[config.mk]
export PLATFORM = ihp-sg13g2
export DESIGN_NAME = mac_bus_initiator
export DESIGN_NICKNAME = d
export VERILOG_FILES = /design/src/rtl/mac_bus_initiator.sv
export SDC_FILE = /design/constraint.sdc
export NUM_CORES = 1
export LEC_CHECK = 0
export BUFFER_PORTS_ARGS = -buffer_cell sg13g2_buf_2
export CAP_MARGIN = 20
export CORE_MARGIN = 22
export CORE_UTILIZATION = 59
export DETAILED_ROUTE_END_ITERATION = 7
export PLACE_DENSITY = 0.89
export RECOVER_POWER = 50
export SLEW_MARGIN = 10
export SYNTH_ARGS = -nofsm -noshare
export SYNTH_HDL_FRONTEND = slang
export SYNTH_SLANG_ARGS = --single-unit
[constraint.sdc]
create_clock -name FCLK -period 1.7 [get_ports FCLK]
set_input_delay 0 -clock FCLK [delete_from_list [all_inputs] [get_ports FCLK]]
set_output_delay 0 -clock FCLK [all_outputs]
set_load 0.02 [all_outputs]
[src/rtl/mac_bus_initiator.sv]
// Initiator for MC68000-style bus cycles on the slow Mac bus, sequenced from synchronized
// C8M/E events on the fast clock and reporting completion as Ready or nBERRMac.
module mac_bus_initiator #(
  parameter int unsigned TIMEOUT = 200
) (
  input  logic FCLK,
  input  logic Reset,
  input  logic Req,
  input  logic RnW,
  input  logic nUDSIn,
  input  logic nLDSIn,
  output logic Ready,
  output logic nBERRMac,
  input  logic C8M,
  input  logic E,
  input  logic nDTACKIn,
  input  logic nVPAIn,
  input  logic nBERRIn,
  output logic nASMac,
  output logic nUDSMac,
  output logic nLDSMac,
  output logic RnWMac,
  output logic nVMA,
  output logic ABEn,
  output logic DBEn,
  output logic DLatch
);

  localparam int unsigned CntW = $clog2(TIMEOUT + 1);
  localparam logic [CntW-1:0] CntLast = CntW'(TIMEOUT - 1);

  typedef enum logic [2:0] {
    StIdle, StAddr, StStrb, StWait, StVwait, StData, StTerm, StDone
  } state_e;

  typedef enum logic [1:0] {VsWaitLow, VsWaitRise, VsWaitFall} vsub_e;

  state_e          state_q, state_d;
  vsub_e           vsub_q, vsub_d;
  logic [CntW-1:0] cnt_q, cnt_d;
  logic [2:0]      c8m_q, e_q;
  logic [1:0]      dtack_q, vpa_q, berr_q;
  logic            rnw_lat_q, rnw_lat_d, uds_lat_q, uds_lat_d, lds_lat_q, lds_lat_d;
  logic            err_q, err_d;
  logic            as_q, as_d, uds_q, uds_d, lds_q, lds_d, vma_q, vma_d;
  logic            rnw_mac_q, rnw_mac_d, abe_q, abe_d, dbe_q, dbe_d, dlatch_q, dlatch_d;
  logic            ready_q, ready_d, berr_mac_q, berr_mac_d;

  logic c8m_rise, c8m_fall, e_rise, e_fall, e_s, dtack_s, vpa_s, berr_s;

  assign c8m_rise = c8m_q[1] & ~c8m_q[2];
  assign c8m_fall = ~c8m_q[1] & c8m_q[2];
  assign e_rise   = e_q[1] & ~e_q[2];
  assign e_fall   = ~e_q[1] & e_q[2];
  assign e_s      = e_q[1];
  assign dtack_s  = dtack_q[1];
  assign vpa_s    = vpa_q[1];
  assign berr_s   = berr_q[1];

  always_comb begin
    state_d    = state_q;
    vsub_d     = vsub_q;
    cnt_d      = cnt_q;
    rnw_lat_d  = rnw_lat_q;
    uds_lat_d  = uds_lat_q;
    lds_lat_d  = lds_lat_q;
    err_d      = err_q;
    as_d       = as_q;
    uds_d      = uds_q;
    lds_d      = lds_q;
    vma_d      = vma_q;
    rnw_mac_d  = rnw_mac_q;
    abe_d      = abe_q;
    dbe_d      = dbe_q;
    dlatch_d   = 1'b0;
    ready_d    = ready_q;
    berr_mac_d = berr_mac_q;

    unique case (state_q)
      StIdle: begin
        cnt_d = '0;
        if (Req && c8m_rise) begin
          state_d   = StAddr;
          rnw_lat_d = RnW;
          uds_lat_d = nUDSIn;
          lds_lat_d = nLDSIn;
          abe_d     = 1'b1;
          rnw_mac_d = RnW;
        end
      end
      StAddr: begin
        if (c8m_fall) begin
          state_d = StStrb;
          as_d    = 1'b0;
          if (rnw_lat_q) begin
            uds_d = uds_lat_q;
            lds_d = lds_lat_q;
          end
        end
      end
      StStrb: begin
        if (c8m_rise) begin
          state_d = StWait;
          if (!rnw_lat_q) begin
            dbe_d = 1'b1;
            uds_d = uds_lat_q;
            lds_d = lds_lat_q;
          end
        end
      end
      StWait: begin
        if (c8m_fall) begin
          if (!berr_s) begin
            state_d = StTerm;
            err_d   = 1'b1;
          end else if (!dtack_s) begin
            state_d = StData;
          end else if (!vpa_s) begin
            state_d = StVwait;
            vsub_d  = VsWaitLow;
          end else if (cnt_q == CntLast) begin
            state_d = StTerm;
            err_d   = 1'b1;
          end else begin
            cnt_d = cnt_q + CntW'(1);
          end
        end
      end
      StVwait: begin
        if (c8m_fall && !berr_s) begin
          state_d = StTerm;
          err_d   = 1'b1;
        end else if (c8m_fall && (cnt_q == CntLast)) begin
          state_d = StTerm;
          err_d   = 1'b1;
        end else begin
          if (c8m_fall) cnt_d = cnt_q + CntW'(1);
          // E phase walk: synchronized E low, then one full E high pulse
          unique case (vsub_q)
            VsWaitLow: begin
              if (!e_s) begin
                vma_d  = 1'b0;
                vsub_d = VsWaitRise;
              end
            end
            VsWaitRise: if (e_rise) vsub_d = VsWaitFall;
            VsWaitFall: if (e_fall) state_d = StData;
            default:    vsub_d = VsWaitLow;
          endcase
        end
      end
      StData: begin
        if (c8m_rise) begin
          state_d  = StTerm;
          dlatch_d = rnw_lat_q;
        end
      end
      StTerm: begin
        if (c8m_fall) begin
          as_d  = 1'b1;
          uds_d = 1'b1;
          lds_d = 1'b1;
          vma_d = 1'b1;
          dbe_d = 1'b0;
          if (Req) begin
            state_d = StDone;
            if (err_q) berr_mac_d = 1'b0;
            else       ready_d    = 1'b1;
          end else begin
            state_d   = StIdle;
            abe_d     = 1'b0;
            rnw_mac_d = 1'b1;
            err_d     = 1'b0;
          end
        end
      end
      StDone: begin
        if (!Req) begin
          state_d    = StIdle;
          ready_d    = 1'b0;
          berr_mac_d = 1'b1;
          abe_d      = 1'b0;
          rnw_mac_d  = 1'b1;
          err_d      = 1'b0;
        end
      end
      default: state_d = StIdle;
    endcase
  end

  always_ff @(posedge FCLK) begin
    if (Reset) begin
      c8m_q      <= 3'b000;
      e_q        <= 3'b000;
      dtack_q    <= 2'b11;
      vpa_q      <= 2'b11;
      berr_q     <= 2'b11;
      state_q    <= StIdle;
      vsub_q     <= VsWaitLow;
      cnt_q      <= '0;
      rnw_lat_q  <= 1'b1;
      uds_lat_q  <= 1'b1;
      lds_lat_q  <= 1'b1;
      err_q      <= 1'b0;
      as_q       <= 1'b1;
      uds_q      <= 1'b1;
      lds_q      <= 1'b1;
      vma_q      <= 1'b1;
      rnw_mac_q  <= 1'b1;
      abe_q      <= 1'b0;
      dbe_q      <= 1'b0;
      dlatch_q   <= 1'b0;
      ready_q    <= 1'b0;
      berr_mac_q <= 1'b1;
    end else begin
      c8m_q      <= {c8m_q[1:0], C8M};
      e_q        <= {e_q[1:0], E};
      dtack_q    <= {dtack_q[0], nDTACKIn};
      vpa_q      <= {vpa_q[0], nVPAIn};
      berr_q     <= {berr_q[0], nBERRIn};
      state_q    <= state_d;
      vsub_q     <= vsub_d;
      cnt_q      <= cnt_d;
      rnw_lat_q  <= rnw_lat_d;
      uds_lat_q  <= uds_lat_d;
      lds_lat_q  <= lds_lat_d;
      err_q      <= err_d;
      as_q       <= as_d;
      uds_q      <= uds_d;
      lds_q      <= lds_d;
      vma_q      <= vma_d;
      rnw_mac_q  <= rnw_mac_d;
      abe_q      <= abe_d;
      dbe_q      <= dbe_d;
      dlatch_q   <= dlatch_d;
      ready_q    <= ready_d;
      berr_mac_q <= berr_mac_d;
    end
  end

  assign nASMac   = as_q;
  assign nUDSMac  = uds_q;
  assign nLDSMac  = lds_q;
  assign nVMA     = vma_q;
  assign RnWMac   = rnw_mac_q;
  assign ABEn     = abe_q;
  assign DBEn     = dbe_q;
  assign DLatch   = dlatch_q;
  assign Ready    = ready_q;
  assign nBERRMac = berr_mac_q;

endmodule
## Yosys cells after proc, flatten, opt, wreduce, memory -nomap -nowiden

Cells that the tools add are included.

| operators by class | value |
|---|---|
| add/subtract/negate cells | 1 |
| mux-type cells | 85 |
| bitwise logic cells | 10 |
| reductions and logical operators | 28 |
| eq/ne operators | 42 |

Operators by type and width:

| kind | count |
|---|---|
| $mux W8 | 8 |
| $mux W3 | 16 |
| $ne A2 B2 Y1 const B | 23 |
| $mux W1 | 39 |
| $pmux W3 S8 | 1 |
| $pmux W8 S3 | 1 |
| $reduce_and A10 Y1 | 2 |
| $ne A3 B3 Y1 const B | 6 |
| $mux W2 | 8 |
| $eq A3 B3 Y1 const B | 4 |
| $pmux W1 S3 | 4 |
| $reduce_and A6 Y1 | 2 |
| $pmux W1 S2 | 5 |
| $reduce_and A5 Y1 | 2 |
| $reduce_bool A2 Y1 | 5 |
| $reduce_and A9 Y1 | 1 |
| $reduce_bool A3 Y1 | 3 |
| $add A8 B1 Y8 const B | 1 |
| $eq A8 B8 Y1 const B | 1 |
| $ne A4 B4 Y1 const B | 2 |
| $reduce_and A7 Y1 | 1 |
| $eq A3 B2 Y1 const B | 2 |
| $not A1 Y1 | 6 |
| $pmux W2 S3 | 1 |
| 16 further kinds | 22 |

| storage, ports and cells | value |
|---|---|
| bits in registers | 39 |
| word-level logic and storage cells | 188 |
| input bits | 11 |
| output and inout port bits | 10 |

## Longest topological paths before layout

Gate-level depths: netlist of the first run.

| logic depth | value |
|---|---|
| depth after elaboration | 7 |
| mapped depth | 8 |
| depth with buffers taken out | 6 |

## Worst setup path after synthesis of the first run

No wires, ideal clock.

| path | value |
|---|---|
| path type | register to register |
| from | reg state_q[0] |
| to | reg cnt_q[7] |
| required time | 1.578 ns |
| data arrival time | 1.164 ns |
| slack | 0.414 ns |
| clock period less this slack | 1.286 ns |
| library setup time | 0.122 ns |
| stages on the path, launching flop included | 8 |
| path buffers | 1 |
| path through | dfrbpq_1 > nand3b_1 > nor3_1 > o21ai_1 > or3_1 > buf_2 > nor3_1 > mux2_1 |

| on the way | value |
|---|---|
| cells in the longest elaborated chain, start to end | 3 |
| elaborated cells on any way between the ends | 14 |
| those cells by class | 10 x eq/ne; 1 x mux; 3 x reduce/logical |

Ends and longest elaborated chain:

| element | line | RTL |
|---|---|---|
| start: declaration | 38 | `state_e state_q, state_d;` |
| start signal: assignment | 198 | `state_q <= StIdle;` |
| start signal: assignment | 221 | `state_q <= state_d;` |
| $eq A3 B2 Y1, or another cell as far along | 79 | `unique case (state_q)` |
| $ne A2 B2 Y1 (no line) or $reduce_bool A3 Y1 (tied branches) | -- |  |
| $reduce_and A9 Y1 (no line) | -- |  |
| end signal: assignment | 223 | `cnt_q <= cnt_d;` |
| end: declaration | 40 | `logic [CntW-1:0] cnt_q, cnt_d;` |

Parallel ways exist; a longest one is shown, timed or not.
A chain may end at the register's enable or synchronous reset.

## Final worst setup path of the first run

| path | value |
|---|---|
| from | reg cnt_q[1] |
| to | reg state_q[2] |

| on the way | value |
|---|---|
| cells in the longest elaborated chain, start to end | 5 |
| elaborated cells on any way between the ends | 9 |
| those cells by class | 4 x eq/ne; 3 x mux; 2 x reduce/logical |

Ends and longest elaborated chain:

| element | line | RTL |
|---|---|---|
| $eq A8 B8 Y1 (*) | 121, 133 |  |
| $logic_and A1 B1 Y1 | 133 | `end else if (c8m_fall && (cnt_q == CntLast)) begin` |
| $mux W3 | 133 |  |
| $mux W3 | 130 | `if (c8m_fall && !berr_s) begin` |
| $pmux W3 S8 | 79 |  |

Mark *: on every way between the ends. The rest lies on a longest branch, timed or not.

==> metrics.cfg, run 1 <==
[cts]
clkTransAtPathRegs_ns=0.05
root_buffer=buf_4
cts_tree=done
clk_latency_ns=0.22
htreeDepth=3
cts.path.max_buffers=2
cts_setup_buffers=0
cts_resized=0
numCtsBuffers=9
cts_sinks=39
hold_buffers=9

[routing]
drtPass1Iterations=4
drt_iter0_drc=96
wl_metal3_um=2680
wl_metal2_um=3730
vias=1945
wl_um=6820
metal4_length_um=412
drc=0
ant_nets=0
via_per_inst=5.81
wl_per_cell_um=20.4

[sta]
period_share_pct=88.1
rsz0062_at_grt=no
skew_ns=0.0101
max_freq_mhz=668
whs_ns=0.119
tightestPinTransition_ns=0.317
relSlewSlack_pct=87.4
setup_violations=0
setup_tns_ns=0
drv_fanout=0
fin_crit_ns=1.50
finalMaxSlewViolations=0
hold_viol=0

[setup_path]
path_max_fanout=5
critPathTopFamily=simple AND/OR/NAND/NOR gates
worstPathArrival_ns=1.57
crit_path_max_incr_delay_ns=0.30
end_kind=flip-flop
crit_buf_inv=0
cp_cell_sequence=nand3_1 > or4_1 > a21o_1 > a22oi_1 > nand2b_1 > a221oi_1
required_ns=1.78
criticalPathCategory=flip-flop to flip-flop
cp_slowest_cell=or4_1
crit_path_start_kind=flip-flop

[global_route]
grt_use_total_pct=6.26
gr-usage-metal3_pct=9.01
grt_max_degree=9
grt-ovfl-total=0
antenna_found_initial=0
grt_pass1_vias=1908
grtUsagemetal4_pct=0.182
busiest_layer=Metal2
grt_pass1_wl_um=11100
grt_use_metal2_pct=16.9

[placement]
io_buffers=20
dp_hpwl_um=5080
place.gp.congestion=0.496

[floorplanning]
ioPinCount=21
initial_core_util_pct=60.2
nWellTaps=0
dieWidth_um=125
fp.dieH_um=125
core-area_sq_um=6400
dieArea_sq_um=15600
row_count=21

[layout]
drive_above_1_share_pct=6.27
nets=347
final_cell_mix=dfrbpq_1, tiehi, o21ai_1, buf_1, a21oi_1
multiInputGateArea_sq_um=1760
num_antenna_cells=0
num-fill-cells=321
area_delta_synth_final_pct=19.4
regArea_sq_um=1910

[yosys]
synth_area_sq_um=3850
synth_flop_cell=dfrbpq_1
ys_ff_latch=39
synthDistinctLibCells=28
ys_seq_area_share_pct=49.6
yosys_warnings=1
syn-instance-count=250
synth_area_per_cell_sq_um=15.4

[power]
irDropWorstVdd_v=0.00413
p_leak_nw=129
pwr_density_cell_nw_per_um2=463

[worst_hold_path]
min_path_type=primary input to flip-flop

[flow_run]
drv_cap=0

[outcome]
outcome=finished clean

==> registers in the layout (all words and copies together), names as in the netlist, 2 cells and up <==
signal and cells:
vpa_q 2, cnt_q 8, c8m_q 3, vsub_q 2
berr_q 2, e_q 3, state_q 3, dtack_q 2
==> area by class of cell <==
| type | instances | share of cell area [%] |
|---|---|---|
| Tie cell | 39 | 6.15 |
| Clock buffer | 9 | 2.84 |
| Sequential cell | 39 | 41.5 |
| Timing Repair Buffer | 47 | 9.54 |
| Clock inverter | 1 | 0.118 |
| Inverter | 13 | 1.54 |
| Multi-Input combinational cell | 187 | 38.3 |
==> worst reg2reg max path, delay by kind of cell (launching register included) <==
family	cells	stage delay [ns]
compound gates	3	0.55
flops	1	0.21
simple gates	3	0.58
==> per-layer routing <==
layer | share of wire, % | up-vias
Metal1 | - | 1030
Metal4 | 6.0 | 0
Metal3 | 39 | 72
Metal5 | 0 | -
Metal2 | 55 | 843
==> per-stage QoR <==
stage	power (mW)	setup WS, ns	instance area (sq um)	utilization, %	cells
floorplan	1.63	0.414	4130	-	288
global placement	1.71	0.306	4340	67.8	316
detailed placement	1.72	0.259	4340	67.8	316
CTS	2.14	0.245	4620	72.2	335
global route	2.22	0.0818	4600	71.9	335
finish	2.13	0.203	4600	71.9	335
==> worst paths after layout <==
path / start / endpoint / slack [ns] / cells after the start
setup / recovery: cnt_q[1] / state_q[2] / 0.20 / 6
hold / removal: Req / RnWMac / 0.12 / 6
setup reg to reg: cnt_q[1] / state_q[2] / 0.20 / 6
hold reg to reg: e_q[0] / e_q[1] / 0.26 / 1
==> Yosys cell counts, types with 4 or more instances <==
master	n	area (sq um)
a21o_1	4	50.8
a21oi_1	26	236
a221oi_1	7	102
a22oi_1	4	43.4
and2_1	8	72.6
buf_2	5	45.4
dfrbpq_1	39	1910
inv_1	13	70.8
nand2_1	19	138
nand2b_1	12	109
nand3_1	10	90.7
nand3b_1	4	50.8
nor2_1	23	167
nor2b_1	11	99.8
nor3_1	9	81.6
o21ai_1	29	263
or2_1	9	81.6
==> power by group <==
part	internal [mW]	switching (mW)
clock network	0.196	0.204
registers	1.28	0.0347
logic	0.160	0.254
==> logic make-up after synthesis <==
family	after synthesis	synth area share (%)
buffers and inverters	23	4.52
AND/OR/NAND/NOR	115	26.7
other	1	0.188
AO/OA/AOI/OAI	70	18.0
flip-flops	39	49.6
multiplexers	2	0.989
Power figures use the tool's default switching activity.
==> inputs of run 2 (changes only) <==
==> constraint.sdc (replaced) <==
create_clock -name FCLK -period 1.7 [get_ports FCLK]
set_input_delay 0.255 -clock FCLK [delete_from_list [all_inputs] [get_ports FCLK]]
set_output_delay 0.255 -clock FCLK [all_outputs]
set_load 0.02 [all_outputs]
==> metrics.cfg, run 2 (synthesis results as in run 1) <==
[sta]
period_share_pct=87.8  ; was 88.1%
rsz0062_at_grt=no  ; unchanged
relSlewSlack_pct=88.5  ; was 87.4%
finalMaxSlewViolations=0  ; unchanged
setup_slack_ns=0.207  ; was 0.203 ns
hold_viol=0  ; unchanged
setup_tns_ns=0  ; unchanged
tightestPinTransition_ns=0.288  ; was 0.317 ns
whs_ns=0.192  ; was 0.119 ns
max_freq_mhz=670  ; was 668 MHz
skew_ns=0.00546  ; was 0.0101 ns
drv_fanout=0  ; unchanged
fin_crit_ns=1.49  ; was 1.50 ns
setup_violations=0  ; unchanged

[cts]
root_buffer=buf_4  ; unchanged
cts_tree=done  ; unchanged
clkTransAtPathRegs_ns=0.04  ; was 0.05 ns
cts_setup_buffers=0  ; unchanged
cts.path.max_buffers=2  ; unchanged
cts_resized=0  ; unchanged
cts_sinks=39  ; unchanged
hold_buffers=0  ; was 9
htreeDepth=3  ; unchanged
numCtsBuffers=9  ; unchanged
clk_latency_ns=0.22  ; about the same

[floorplanning]
initial_core_util_pct=60.2  ; unchanged
dieWidth_um=125  ; unchanged
row_count=21  ; unchanged
core-area_sq_um=6400  ; unchanged
fp.dieH_um=125  ; unchanged
ioPinCount=21  ; unchanged
nWellTaps=0  ; unchanged
dieArea_sq_um=15600  ; unchanged

[flow_run]
drv_cap=0  ; unchanged

[routing]
via_per_inst=5.87  ; was 5.81
ant_nets=0  ; unchanged
wl_metal2_um=3290  ; was 3730 um
drt_iter0_drc=163  ; was 96
wl_per_cell_um=19.9  ; was 20.4 um
wl_um=6500  ; was 6820 um
vias=1913  ; was 1945
drc=0  ; unchanged
drtPass1Iterations=4  ; unchanged
wl_metal3_um=2650  ; was 2680 um
metal4_length_um=516  ; was 412 um

[layout]
num_antenna_cells=0  ; unchanged
largest_register_ffs=8  ; unchanged
nets=338  ; was 347
stdcell_area_sq_um=4450  ; was 4600 sq um
area_delta_synth_final_pct=15.6  ; was 19.4%
final_cell_mix=dfrbpq_1, tiehi, o21ai_1, buf_1, a21oi_1  ; unchanged
regMostFlops=cnt_q  ; unchanged
final_util_pct=69.6  ; was 71.9%
layoutNonFillerInstCount=326  ; was 335
drive_above_1_share_pct=6.44  ; was 6.27%

[global_route]
busiest_layer=Metal2  ; unchanged
grt_pass1_vias=1834  ; was 1908
grt_use_metal2_pct=16.5  ; was 16.9%
grt_pass1_wl_um=10700  ; was 11100 um
grt_use_total_pct=6.02  ; was 6.26%
antenna_found_initial=0  ; unchanged
grtUsagemetal4_pct=0.213  ; was 0.182%
grt-ovfl-total=0  ; unchanged
grt_max_degree=9  ; unchanged
gr-usage-metal3_pct=8.40  ; was 9.01%

[placement]
io_buffers=20  ; unchanged
dp_hpwl_um=5040  ; was 5080 um
dp_slack_ns=0.258  ; was 0.259 ns
placed_area_sq_um=4340  ; unchanged
place.gp.congestion=0.499  ; was 0.496
dp.cells=316  ; unchanged

[setup_path]
crit_path_start_kind=flip-flop  ; unchanged
r2r_slack_ns=0.21  ; was 0.20 ns
end_kind=flip-flop  ; unchanged
path_max_fanout=5  ; unchanged
criticalPathCategory=flip-flop to flip-flop  ; unchanged
worstPathArrival_ns=1.57  ; about the same
required_ns=1.77  ; was 1.78 ns

[outcome]
outcome=finished clean  ; unchanged

[power]
pwr_density_cell_nw_per_um2=472  ; was 463 nW/um^2
total_power_mw=2.10  ; was 2.13 mW
p_leak_nw=138  ; was 129 nW
irDropWorstVdd_v=0.00339  ; was 0.00413 V

[worst_hold_path]
min_path_type=primary input to flip-flop  ; unchanged

[run 2: worst paths after layout]
path | startpoint | endpoint | cells after the start
max | cnt_q[1] | state_q[2] | 6
min | E | e_q[0] | 2
max reg2reg | cnt_q[1] | state_q[2] | 6
min reg2reg | e_q[0] | e_q[1] | 1
[run 2: power breakdown]
part / total, mW / switching [mW] / internal, mW
logic: 0.397 / 0.249 / 0.148
registers: 1.32 / 0.0359 / 1.28
clock network: 0.387 / 0.191 / 0.195
total: 2.10 / 0.476 / 1.63
[run 2: layout make-up]
cell class	instances	area, sq um
fillers	328	1950
flip-flops and latches	39	1910
multi-input cells	187	1760
repair buffers	38	292
tie cells	39	283
clock buffers	9	131
inverters	13	70.8
clock inverters	1	5.44
[run 2: worst max-delay path, stage by stage, from the launching register on]
cell	delay [ns]
dfrbpq_1	0.21
nand3_1	0.18
or4_1	0.30
a21o_1	0.18
a22oi_1	0.22
nand2b_1	0.10
a221oi_1	0.16
[run 2: layer usage]
metal	up-vias	part of all wire [%]
Metal1	1017	-
Metal2	804	51
Metal3	89	41
Metal5	-	0.60
Metal4	3	7.9
